### src/rtl/debounce_bank.sv
// N-channel pushbutton conditioner: synchronizer, per-channel stable-time filter, edge pulses.
// Optional auto-repeat of held buttons is built when DEBOUNCE_BANK_REPEAT_EN is defined.
module debounce_bank #(
  parameter int N_CH          = 5,
  parameter int SYNC_STAGES   = 2,
  parameter int CNT_W         = 20,
  parameter int STABLE_CYC    = 1000000,
  parameter int REPEAT_DELAY  = 50000000,
  parameter int REPEAT_PERIOD = 10000000
) (
  input  logic            clk,
  input  logic            rst,
  input  logic [N_CH-1:0] btn_in,
  output logic [N_CH-1:0] btn_level,
  output logic [N_CH-1:0] btn_rise,
  output logic [N_CH-1:0] btn_fall,
  output logic [N_CH-1:0] btn_repeat
);

  localparam bit CFG_OK = (SYNC_STAGES >= 2) && (STABLE_CYC >= 1) &&
                          (REPEAT_DELAY >= 1) && (REPEAT_PERIOD >= 1);

  if (!CFG_OK) begin : g_cfg_invalid
    $error("debounce_bank: illegal parameter combination");
  end

  localparam logic [CNT_W-1:0] CNT_TC = CNT_W'(STABLE_CYC - 1);

  logic [N_CH-1:0]  sync_q [SYNC_STAGES];
  logic [N_CH-1:0]  sync;
  logic [CNT_W-1:0] cnt_q   [N_CH];
  logic [CNT_W-1:0] cnt_nxt [N_CH];
  logic [N_CH-1:0]  level_nxt;
  logic [N_CH-1:0]  rise_nxt;
  logic [N_CH-1:0]  fall_nxt;

  assign sync = sync_q[SYNC_STAGES-1];

  always_ff @(posedge clk) begin
    if (rst) begin
      for (int k = 0; k < SYNC_STAGES; k++) sync_q[k] <= '0;
    end else begin
      sync_q[0] <= btn_in;
      for (int k = 1; k < SYNC_STAGES; k++) sync_q[k] <= sync_q[k-1];
    end
  end

  // Any cycle where sync matches the accepted level restarts the stability count.
  always_comb begin
    level_nxt = btn_level;
    rise_nxt  = '0;
    fall_nxt  = '0;
    for (int i = 0; i < N_CH; i++) begin
      cnt_nxt[i] = '0;
      if (sync[i] != btn_level[i]) begin
        if (cnt_q[i] == CNT_TC) begin
          level_nxt[i] = sync[i];
          rise_nxt[i]  = sync[i];
          fall_nxt[i]  = ~sync[i];
        end else begin
          cnt_nxt[i] = cnt_q[i] + 1'b1;
        end
      end
    end
  end

  always_ff @(posedge clk) begin
    if (rst) begin
      btn_level <= '0;
      btn_rise  <= '0;
      btn_fall  <= '0;
      for (int i = 0; i < N_CH; i++) cnt_q[i] <= '0;
    end else begin
      btn_level <= level_nxt;
      btn_rise  <= rise_nxt;
      btn_fall  <= fall_nxt;
      for (int i = 0; i < N_CH; i++) cnt_q[i] <= cnt_nxt[i];
    end
  end

`ifdef DEBOUNCE_BANK_REPEAT_EN
  localparam int REP_MAX = (REPEAT_DELAY > REPEAT_PERIOD) ? REPEAT_DELAY : REPEAT_PERIOD;
  localparam int REP_W   = $clog2(REP_MAX + 1);
  localparam logic [REP_W-1:0] DELAY_TC  = REP_W'(REPEAT_DELAY - 1);
  localparam logic [REP_W-1:0] PERIOD_TC = REP_W'(REPEAT_PERIOD - 1);

  logic [REP_W-1:0] rep_cnt [N_CH];
  logic [N_CH-1:0]  rep_first;

  // Keyed off the next level so repeats stop on the very edge that raises btn_fall.
  always_ff @(posedge clk) begin
    if (rst) begin
      btn_repeat <= '0;
      rep_first  <= '1;
      for (int i = 0; i < N_CH; i++) rep_cnt[i] <= '0;
    end else begin
      for (int i = 0; i < N_CH; i++) begin
        if (!level_nxt[i] || rise_nxt[i]) begin
          rep_cnt[i]    <= '0;
          rep_first[i]  <= 1'b1;
          btn_repeat[i] <= 1'b0;
        end else if (rep_cnt[i] == (rep_first[i] ? DELAY_TC : PERIOD_TC)) begin
          rep_cnt[i]    <= '0;
          rep_first[i]  <= 1'b0;
          btn_repeat[i] <= 1'b1;
        end else begin
          rep_cnt[i]    <= rep_cnt[i] + 1'b1;
          btn_repeat[i] <= 1'b0;
        end
      end
    end
  end
`else
  assign btn_repeat = '0;
`endif

endmodule

### config.mk
export PLATFORM = asap7
export DESIGN_NAME = debounce_bank
export DESIGN_NICKNAME = d
export VERILOG_FILES = /design/src/rtl/debounce_bank.sv
export SDC_FILE = /design/constraint.sdc
export NUM_CORES = 1
export LEC_CHECK = 0
export ABC_AREA = 1
export ABC_CLOCK_PERIOD_IN_PS = 1033
export BUFFER_PORTS_ARGS = -buffer_cell BUFx2_ASAP7_75t_R
export CELL_PAD_IN_SITES_DETAIL_PLACEMENT = 2
export CELL_PAD_IN_SITES_GLOBAL_PLACEMENT = 2
export CORE_ASPECT_RATIO = 0.7
export CORE_MARGIN = 1
export CORE_UTILIZATION = 45
export CORNER = WC
export DETAILED_ROUTE_END_ITERATION = 8
export PLACE_DENSITY_LB_ADDON = 0.1
export SLEW_MARGIN = 20
export SYNTH_ARGS = -nofsm -noshare
export SYNTH_HDL_FRONTEND = slang
export SYNTH_SLANG_ARGS = --single-unit
### constraint.sdc
# times in ps, capacitances in fF
create_clock -name clk -period 1033 [get_ports clk]
set_clock_uncertainty 15 [all_clocks]
set_input_delay 51.65 -clock clk [delete_from_list [all_inputs] [get_ports clk]]
set_output_delay 51.65 -clock clk [all_outputs]
set_load 0.5 [all_outputs]
==> results by group, run 1 <==
Power
  • Combinational power share: 0.022
  • Power Density: 2130 nW/um2
  • Sw power: 0.0000504 W
  • Peak supply drop: 1.01 mV
  • Reg power frac: 0.465
  • Tot Pwr: 0.000246 W
  • Clk pwr share: 0.513
  • Pleak: 1290 nW
  • Sw Ratio: 0.205
  • Internal Dissipation: 0.000194 W

Timing
  • Final worst slack: 561 ps
  • Fin Setup TNS: 0 ps
  • Tcrit/Tclk final: 0.457
  • Achievable frequency: 2.12 GHz
  • Tmin final: 472 ps
  • Relative slew slack: 0.427
  • Unrepaired setup endpoints after global routing: no
  • Final setup fails: 0
  • Worst slew pin tran: 184 ps
  • Final Hold Viols: 0
  • Max-slew violations: 0

Placed design
  • I/O Buffers: 21
  • Setup WS pre-CTS: 558 ps
  • GPL Wtd Cong: 0.532
  • HPWL after detailed placement: 1460 um
  • Placed inst area: 109 um2
  • Dpl cells: 949

Route
  • Via count: 6311
  • Antenna-violating nets left: 0
  • WL/cell: 1.92 um
  • Routed via count divided by cell count: 6.32
  • WL final: 1920 um
  • DR WL M3: 935 um
  • M4 routed WL: 68 um
  • Routed length on M2: 885 um
  • Iteration-0 DRC Markers: 61
  • DRC: 0
  • Drt first pass iters: 2

Logic synthesis
  • Mapped Cells: 848
  • Synth top area cells: DFFHQNx1, NOR2x1, NAND2x1, NAND3x1, INVx1
  • FF+latch count, synth: 125
  • Synth area leader: DFFHQNx1
  • Mapped cell area: 107 um2
  • Register area share after synthesis: 0.342
  • Top cell type's share of synthesized area: 0.342
  • Syn Area/Cell: 0.126 um2
  • Distinct cells, synth: 30
  • Yosys warnings: 2

Floorplanning
  • CORE AREA: 233 um2
  • DIE AREA: 303 um2
  • I/O pin count: 27
  • Starting Density: 0.457
  • Row Count: 47
  • Die extent in x: 20.4 um
  • Die outline height: 14.9 um

Setup path
  • Startpoint Class: register
  • Cell-by-cell trace of the critical path: AND2x2, NAND2x1, NOR2x1, NAND2x1, OAI21x1, BUFx2, AOI21x1
  • Worst EP arrival: 554 ps
  • Critical path class: reg2reg
  • Delay-heaviest family, CP: simple AND/OR/NAND/NOR gates
  • Worst path max stage delay: 110 ps
  • Critical Path Most Common Cell: NAND2x1
  • Buf+Inv Stages, Crit Path: 1
  • Crit path required time: 1114 ps
  • Crit-path max FO: 12
  • CP Capture Type: register
  • Max stage delay cell, worst path: DFFHQNx1

Clock network
  • Clock Path Buffers: 2
  • Insertion delay to the later sink of the worst-skew pair: 124 ps
  • Clk pin slew, worst setup/hold paths: 22 ps
  • CTS tree: done
  • Setup Buffers After CTS: 0
  • H-tree depth: 4
  • Clock Sinks: 125
  • CTS root buf: BUFx4
  • TritonCTS Buffers: 17

GRT
  • GRT Max-Usage Layer: M2
  • M3 Track Usage GR: 0.164
  • Vias in the first global route: 6740
  • GRT overflow: 0
  • Largest net degree at the start of global routing: 20
  • Global-route usage over all layers: 0.0818
  • GRT M4 Usage: 0.0240
  • First-pass GRT wire length: 3220 um
  • M2 Use GR: 0.192

Finish
  • Share of layout cells above drive strength 1: 0.219
  • Non-filler instance count after layout: 998
  • Final Cell Area: 116 um2
  • Ant diodes: 0
  • NumNets Final: 898
  • Synth-to-Final Area Change: 8.43%

Outcome
  • Status: finished clean

Hold path
  • Worst min path class: in2reg

Job
  • Max cap viols: 0
-- sequential cells by signal (all words and copies together), names as in the netlist --
register / count
btn_level: 5
cnt_q: 100
btn_rise: 5
btn_fall: 5
sync_q: 10
-- cell families (layout without fill, tap and decap cells) --
| group | count (synthesis) | count (layout) | synth area share |
|---|---|---|---|
| other cells | 1 | 5 | 0.000410 |
| simple gates | 419 | 419 | 0.404 |
| buf+inv | 159 | 211 | 0.0810 |
| flops | 125 | 125 | 0.342 |
| compound gates | 100 | 100 | 0.106 |
| xor+xnor | 44 | 44 | 0.0662 |
-- path summary, 6_finish.rpt --
path,cells after the start,slack (ps),to,from
setup reg to reg,7,561,cnt_q[0][75],cnt_q[0][72]
setup / recovery,7,561,cnt_q[0][75],cnt_q[0][72]
hold reg to reg,1,52,sync_q[0][9],sync_q[0][4]
hold / removal,4,13,sync_q[0][9],rst
-- power by group through the flow --
stage	Combinational [W]	Sequential [W]	Clock, W
2_1_floorplan	0.00000451	0.000118	0
3_3_place_gp	0.00000441	0.000118	0
3_5_place_dp	0.00000443	0.000118	0
4_1_cts	0.00000533	0.000114	0.000129
5_1_grt	0.00000560	0.000114	0.000132
6_report	0.00000529	0.000114	0.000126
-- area by class of cell --
type | count | area (um2)
clock buffers | 26 | 4.96
clock inverters | 6 | 0.496
fillers | 1567 | 117
inverters | 139 | 6.33
multi-input cells | 563 | 61.4
flip-flops and latches | 125 | 36.5
well taps | 94 | 2.74
tie cells | 5 | 0.219
repair buffers | 40 | 2.92
-- metrics by stage --
step / utilization / hold slack, ps
4_1_cts: 0.496 / 11.9
6_report: 0.496 / 13.4
3_5_place_dp: 0.467 / 58.1
5_1_grt: 0.496 / 9.98
2_1_floorplan: - / 47.6
3_3_place_gp: 0.467 / 58.5
-- synth_stat cells --
cell type and count:
BUFx3 4, NAND2x1 109, BUFx12f 2, BUFx4f 1
NAND3x1 41, AND2x2 44, INVx5 3, XOR2x2 32
INVx2 3, AOI21x1 46, NOR3x1 17, OA211x2 1
OA21x2 8, BUFx6f 5, INVx3 1, NAND3x2 6
NAND2x2 8, OR3x1 4, XNOR2x2 12, AO21x1 7
DFFHQNx1 125, NOR2x1 158, INVx1 132, TIELOx1 1
AND3x1 20, NOR2x2 7, BUFx2 8, AND4x1 4
OR2x2 1, OAI21x1 38
-- worst min-delay path: cells and delay by family --
kind | cells | cell delay, ps
buffers and inverters | 3 | 100
and+or+nand+nor | 1 | 19
-- placed cells by master, fill, tap and decap left out --
cell type  netlist  final
NOR2x1         158    158
INVx1          132    132
DFFHQNx1       125    125
NAND2x1        109    109
AOI21x1         46     46
AND2x2          44     44
NAND3x1         41     41
BUFx2            8     41
OAI21x1         38     38
XOR2x2          32     32
AND3x1          20     20
BUFx10           0     19
NOR3x1          17     17
XNOR2x2         12     12
OA21x2           8      8
NAND2x2          8      8
NOR2x2           7      7
AO21x1           7      7
NAND3x2          6      6
INVx3            1      5
INVx5            3      5
TIELOx1          1      5
OR3x1            4      4
AND4x1           4      4
BUFx4f           1      4
INVx2            3      3
OA211x2          1      1
OR2x2            1      1
BUFx4            0      1
BUFx24           0      1
-- metal layers --
layer | share of wire | vias up
M3 | 0.49 | 104
M1 | - | 2667
M5 | 0.014 | 0
M7 | 0 | -
M2 | 0.46 | 3513
M6 | 0 | 0
M4 | 0.035 | 27
-- what timing repair did --
action                                 CTS  global route
hold buffers                            17             0
resized for setup                        0             0
endpoints found under the hold margin   10             0
No activity file was read; power rests on OpenSTA's default activity.
==> run 2: changes to the inputs <==
--- a/config.mk
+++ b/config.mk
@@ -6,13 +6,13 @@
 export NUM_CORES = 1
 export LEC_CHECK = 0
 export ABC_AREA = 1
-export ABC_CLOCK_PERIOD_IN_PS = 1033
+export ABC_CLOCK_PERIOD_IN_PS = 440
 export BUFFER_PORTS_ARGS = -buffer_cell BUFx2_ASAP7_75t_R
 export CELL_PAD_IN_SITES_DETAIL_PLACEMENT = 2
 export CELL_PAD_IN_SITES_GLOBAL_PLACEMENT = 2
 export CORE_ASPECT_RATIO = 0.7
 export CORE_MARGIN = 1
-export CORE_UTILIZATION = 45
+export CORE_UTILIZATION = 42
 export CORNER = WC
 export DETAILED_ROUTE_END_ITERATION = 8
 export PLACE_DENSITY_LB_ADDON = 0.1
==> constraint.sdc (replaced) <==
# times in ps, capacitances in fF
create_clock -name clk -period 440 [get_ports clk]
set_clock_uncertainty 15 [all_clocks]
set_input_delay 22 -clock clk [delete_from_list [all_inputs] [get_ports clk]]
set_output_delay 22 -clock clk [all_outputs]
set_load 0.5 [all_outputs]
==> run 2 against run 1 <==
- worst hold slack better by 1.5 ps
- first-iteration DRC count rose by 11%
- critical path depth unchanged
- via count up 2.3%
- worst setup slack got worse by 540 ps
- fmax is 12% higher
- sequential power up 140%
- critical path type unchanged
- total power is 130% higher
==> results by group, run 2 (synthesis gave the netlist of run 1 again) <==
Clock network
  • CTS tree: done
  • Clock Sinks: 125
  • Insertion delay to the later sink of the worst-skew pair: 124 ps
  • H-tree depth: 4
  • CTS root buf: BUFx4
  • TritonCTS Buffers: 17
  • Clock Path Buffers: 2
  • Clk pin slew, worst setup/hold paths: 23 ps

Route
  • Antenna-violating nets left: 0
  • Routed length on M2: 903 um
  • Routed via count divided by cell count: 6.18
  • M4 routed WL: 65 um
  • WL final: 1930 um
  • Via count: 6457
  • DR WL M3: 925 um
  • DRC: 0
  • Drt first pass iters: 4
  • Iteration-0 DRC Markers: 68
  • WL/cell: 1.84 um

Power
  • Pleak: 1350 nW
  • Peak supply drop: 2.28 mV
  • Power Density: 4770 nW/um2

Timing
  • Unrepaired setup endpoints after global routing: no
  • Hold slack: 15.0 ps
  • Worst slew pin tran: 173 ps
  • Relative slew slack: 0.460
  • Final setup fails: 0
  • Max-slew violations: 0
  • Fin Setup TNS: 0 ps
  • Tcrit/Tclk final: 0.960
  • Tmin final: 422 ps
  • Final Hold Viols: 0
  • Achievable frequency: 2.37 GHz

Floorplanning
  • Die extent in x: 21.0 um
  • I/O pin count: 27
  • Starting Density: 0.424
  • Die outline height: 15.3 um
  • DIE AREA: 322 um2
  • CORE AREA: 251 um2
  • Row Count: 49

Finish
  • Most frequent cells in the layout: NOR2x1, INVx1, DFFHQNx1
  • Ant diodes: 0
  • Footprint of the multi-input gates: 61.4 um2
  • Reg area: 36.5 um2
  • Regs by FF count: cnt_q (100), sync_q (10)
  • Fill cells: 1608
  • Top reg by flops: cnt_q
  • Max reg flops: 100
  • NumNets Final: 940
  • Synth-to-Final Area Change: 11.2%
  • Share of layout cells above drive strength 1: 0.254
  • Commonest non-fill, non-tap cell in the layout: NOR2x1

Setup path
  • Buf+Inv Stages, Crit Path: 2
  • Worst path max stage delay: 100 ps
  • Crit path required time: 520 ps
  • Worst EP arrival: 502 ps
  • Critical path class: reg2reg
  • Crit-path max FO: 10
  • WP depth: 7
  • Delay-heaviest family, CP: simple AND/OR/NAND/NOR gates
  • Worst Reg-to-Reg Cells: 7
  • Max stage delay cell, worst path: DFFHQNx1
  • Cell-by-cell trace of the critical path: NOR2x1, NAND2x2, INVx2, NAND2x1, OAI21x1, BUFx2, AOI21x1
  • CP Capture Type: register
  • Startpoint Class: register

GRT
  • First-pass GRT wire length: 3230 um
  • GRT overflow: 0
  • Largest net degree at the start of global routing: 20
  • Vias in the first global route: 6748
  • Global-route usage over all layers: 0.0789

Hold path
  • Min-Delay Path Depth: 6
  • Worst min path class: in2reg

Placed design
  • HPWL after detailed placement: 1500 um
  • I/O Buffers: 21
  • GPL Wtd Cong: 0.540

Outcome
  • Status: finished clean

Job
  • Max cap viols: 0
run 2: worst paths after layout:
kind | from | endpoint | slack (ps)
max | cnt_q[0][60] | cnt_q[0][73] | 18
min | rst | sync_q[0][6] | 15
max reg2reg | cnt_q[0][60] | cnt_q[0][73] | 18
min reg2reg | sync_q[0][3] | sync_q[0][8] | 52
run 2: through the flow:
| stage | area (um2) | std cells | power (W) | worst slack (ps) | util |
|---|---|---|---|---|---|
| detailed placement | 112 | 988 | 0.000287 | 26.1 | 0.444 |
| finish | 119 | 1044 | 0.000565 | 17.6 | 0.471 |
| CTS | 119 | 1044 | 0.000570 | 18.9 | 0.471 |
| floorplan | 107 | 852 | 0.000286 | 46.3 | - |
| global placement | 112 | 988 | 0.000287 | 34.9 | 0.444 |
| global route | 119 | 1044 | 0.000581 | 3.31 | 0.471 |
run 2: timing repair:
item / in CTS / in global routing
resized for setup: 0 / 0
endpoints found under the setup margin: 0 / 0
hold buffers: 24 / 0
endpoints found under the hold margin: 15 / 0
setup buffers: 0 / 0
run 2: where the power goes:
part,switching (W),leakage [nW],internal [W]
logic,0.00000641,934,0.00000529
clock network,0.000119,102,0.000166
registers,0.00000110,316,0.000266
run 2: worst reg2reg max path, stage by stage (launching register included):
cell and delay (ps):
DFFHQNx1 100, NOR2x1 44, NAND2x2 48, INVx2 24, NAND2x1 38, OAI21x1 26, BUFx2 65, AOI21x1 34
run 2: final cells by class:
class,count,area share
Multi-Input combinational cell,563,0.518
Sequential cell,125,0.308
Tap cell,98,0.0241
Clock inverter,11,0.00824
Inverter,139,0.0534
Clock buffer,21,0.0354
Tie cell,5,0.00185
Timing Repair Buffer,82,0.0511
run 2: routing by layer:
layer  track usage  vias up  part of all wire
M7               0        -                 0
M3           0.157       99              0.48
M6               0        0                 0
M5          0.0162        0             0.016
M2           0.189     3568              0.47
M1               -     2752                 -
M4          0.0207       38             0.034
==> run 3: changes to the inputs <==
--- a/config.mk
+++ b/config.mk
@@ -6,13 +6,13 @@
 export NUM_CORES = 1
 export LEC_CHECK = 0
 export ABC_AREA = 1
-export ABC_CLOCK_PERIOD_IN_PS = 440
+export ABC_CLOCK_PERIOD_IN_PS = 540
 export BUFFER_PORTS_ARGS = -buffer_cell BUFx2_ASAP7_75t_R
 export CELL_PAD_IN_SITES_DETAIL_PLACEMENT = 2
 export CELL_PAD_IN_SITES_GLOBAL_PLACEMENT = 2
 export CORE_ASPECT_RATIO = 0.7
 export CORE_MARGIN = 1
-export CORE_UTILIZATION = 42
+export CORE_UTILIZATION = 45
 export CORNER = WC
 export DETAILED_ROUTE_END_ITERATION = 8
 export PLACE_DENSITY_LB_ADDON = 0.1
==> constraint.sdc (replaced) <==
# times in ps, capacitances in fF
create_clock -name clk -period 540 [get_ports clk]
set_clock_uncertainty 15 [all_clocks]
set_input_delay 27 -clock clk [delete_from_list [all_inputs] [get_ports clk]]
set_output_delay 27 -clock clk [all_outputs]
set_load 0.5 [all_outputs]
==> run 3 against run 2 <==
- critical endpoint is now cnt_q[0][74]
- sequential share of layout area is 0.78 points higher
- global-route usage is 0.34 points higher
- count of clock-buffer cells in the layout is 6 higher
- utilization is 2.5 points higher
- non-clock buffer count is 34 lower
- critical path type unchanged
==> results by group, run 3 (synthesis gave the netlist of run 1 again) <==
Hold path
  • Worst min path class: in2reg

Power
  • Peak supply drop: 1.54 mV
  • Pleak: 1290 nW
  • Power Density: 3860 nW/um2

Finish
  • Non-filler instance count after layout: 1005
  • Commonest non-fill, non-tap cell in the layout: NOR2x1
  • Synth-to-Final Area Change: 8.46%
  • Max reg flops: 100
  • Most frequent cells in the layout: NOR2x1, INVx1, DFFHQNx1
  • Share of layout cells above drive strength 1: 0.225
  • Final core utilization: 0.496
  • NumNets Final: 906
  • Fill cells: 1527
  • Final Cell Area: 116 um2
  • Ant diodes: 0
  • Top reg by flops: cnt_q
  • Regs by FF count: cnt_q (100), sync_q (10)

Placed design
  • GPL Wtd Cong: 0.552
  • Placed inst area: 109 um2
  • I/O Buffers: 21
  • Dpl cells: 950
  • HPWL after detailed placement: 1470 um

Setup path
  • R2r endpoint: cnt_q[0][74]
  • RR Startpoint: cnt_q[0][60]
  • Critical path class: reg2reg
  • Max stage delay cell, worst path: DFFHQNx1
  • Startpoint Class: register
  • Cell-by-cell trace of the critical path: NOR2x1, NAND2x2, INVx2, NAND2x1, OAI21x1, BUFx6f, AOI21x1
  • Crit-path max FO: 11
  • Critical Path Start: cnt_q[0][60]
  • Worst Reg-to-Reg Cells: 7
  • CP endpoint: cnt_q[0][74]
  • CP Capture Type: register
  • Crit path required time: 623 ps
  • Setup slack, reg-to-reg: 94 ps
  • Worst EP arrival: 529 ps
  • Worst path max stage delay: 98 ps

Clock network
  • Insertion delay to the later sink of the worst-skew pair: 124 ps
  • TritonCTS Buffers: 17
  • Post-cts sizing count: 0
  • CTS tree: done
  • H-tree depth: 4
  • Clock Path Buffers: 2
  • CTS root buf: BUFx4
  • Hold buffers post-CTS: 24
  • Setup Buffers After CTS: 0
  • Clock Sinks: 125
  • Clk pin slew, worst setup/hold paths: 23 ps

Timing
  • Unrepaired setup endpoints after global routing: no
  • Tcrit/Tclk final: 0.826
  • Achievable frequency: 2.24 GHz
  • Tmin final: 446 ps
  • Worst slew pin tran: 173 ps
  • Final setup fails: 0
  • Fin Setup TNS: 0 ps
  • Max-slew violations: 0
  • Final Hold Viols: 0
  • Relative slew slack: 0.459
  • Hold slack: 13.3 ps

GRT
  • First-pass GRT wire length: 3210 um
  • GRT Max-Usage Layer: M2
  • Largest net degree at the start of global routing: 19
  • Global-route usage over all layers: 0.0822
  • M2 Use GR: 0.205
  • Vias in the first global route: 6601
  • M3 Track Usage GR: 0.158
  • GRT overflow: 0
  • GRT M4 Usage: 0.0227

Route
  • DR WL M3: 923 um
  • Iteration-0 DRC Markers: 43
  • WL final: 1950 um
  • Drt first pass iters: 4
  • Routed via count divided by cell count: 6.34
  • DRC: 0
  • M4 routed WL: 73 um
  • Antenna-violating nets left: 0
  • Via count: 6374
  • Routed length on M2: 929 um
  • WL/cell: 1.94 um

Outcome
  • Status: finished clean

Floorplanning
  • Die outline height: 14.9 um
  • CORE AREA: 233 um2
  • Starting Density: 0.457
  • Die extent in x: 20.4 um
  • Row Count: 47
  • I/O pin count: 27
  • DIE AREA: 303 um2

Job
  • Max cap viols: 0
-- run 3: stage by stage --
stage | total power, W | worst slack, ps
2_1_floorplan | 0.000233 | 146
3_3_place_gp | 0.000233 | 108
3_5_place_dp | 0.000233 | 96.3
4_1_cts | 0.000450 | 90.5
5_1_grt | 0.000457 | 74.0
6_report | 0.000446 | 94.0
-- run 3: critical path, delay by kind of cell, from the launching register on --
kind	cells	cell delay, ps
flip-flops	1	98
buffers and inverters	2	84
AO/OA/AOI/OAI	2	88
AND/OR/NAND/NOR	3	132
-- run 3: cell type report --
| type | instances | area [um2] | share of cell area |
|---|---|---|---|
| clock buffer | 27 | 4.53 | 0.0392 |
| clock inverter | 4 | 0.292 | 0.00252 |
| inverter | 139 | 6.33 | 0.0547 |
| multi-input combinational | 563 | 61.4 | 0.532 |
| sequential | 125 | 36.5 | 0.315 |
| tap | 94 | 2.74 | 0.0237 |
| tie | 5 | 0.219 | 0.00189 |
| timing repair buffer | 48 | 3.57 | 0.0309 |
-- run 3: power breakdown --
part / internal (W) / switching, W
Combinational: 0.00000412 / 0.00000523
Clock: 0.000131 / 0.0000858
Sequential: 0.000217 / 0.000000937
-- run 3: worst min path at each step --
stage                         start           end  cells past startpoint
after floorplan           btn_in[0]  sync_q[0][0]                      1
after global placement    btn_in[1]  sync_q[0][1]                      2
after detailed placement  btn_in[4]  sync_q[0][4]                      2
after CTS                       rst   cnt_q[0][3]                      5
after global routing            rst   cnt_q[0][3]                      5
final                           rst   cnt_q[0][3]                      5
-- run 3: per-layer routing --
metal,up-vias,part of all wire
M1,2682,-
M2,3558,0.48
M3,109,0.47
M4,25,0.037
M5,0,0.011
M6,0,0
M7,-,0
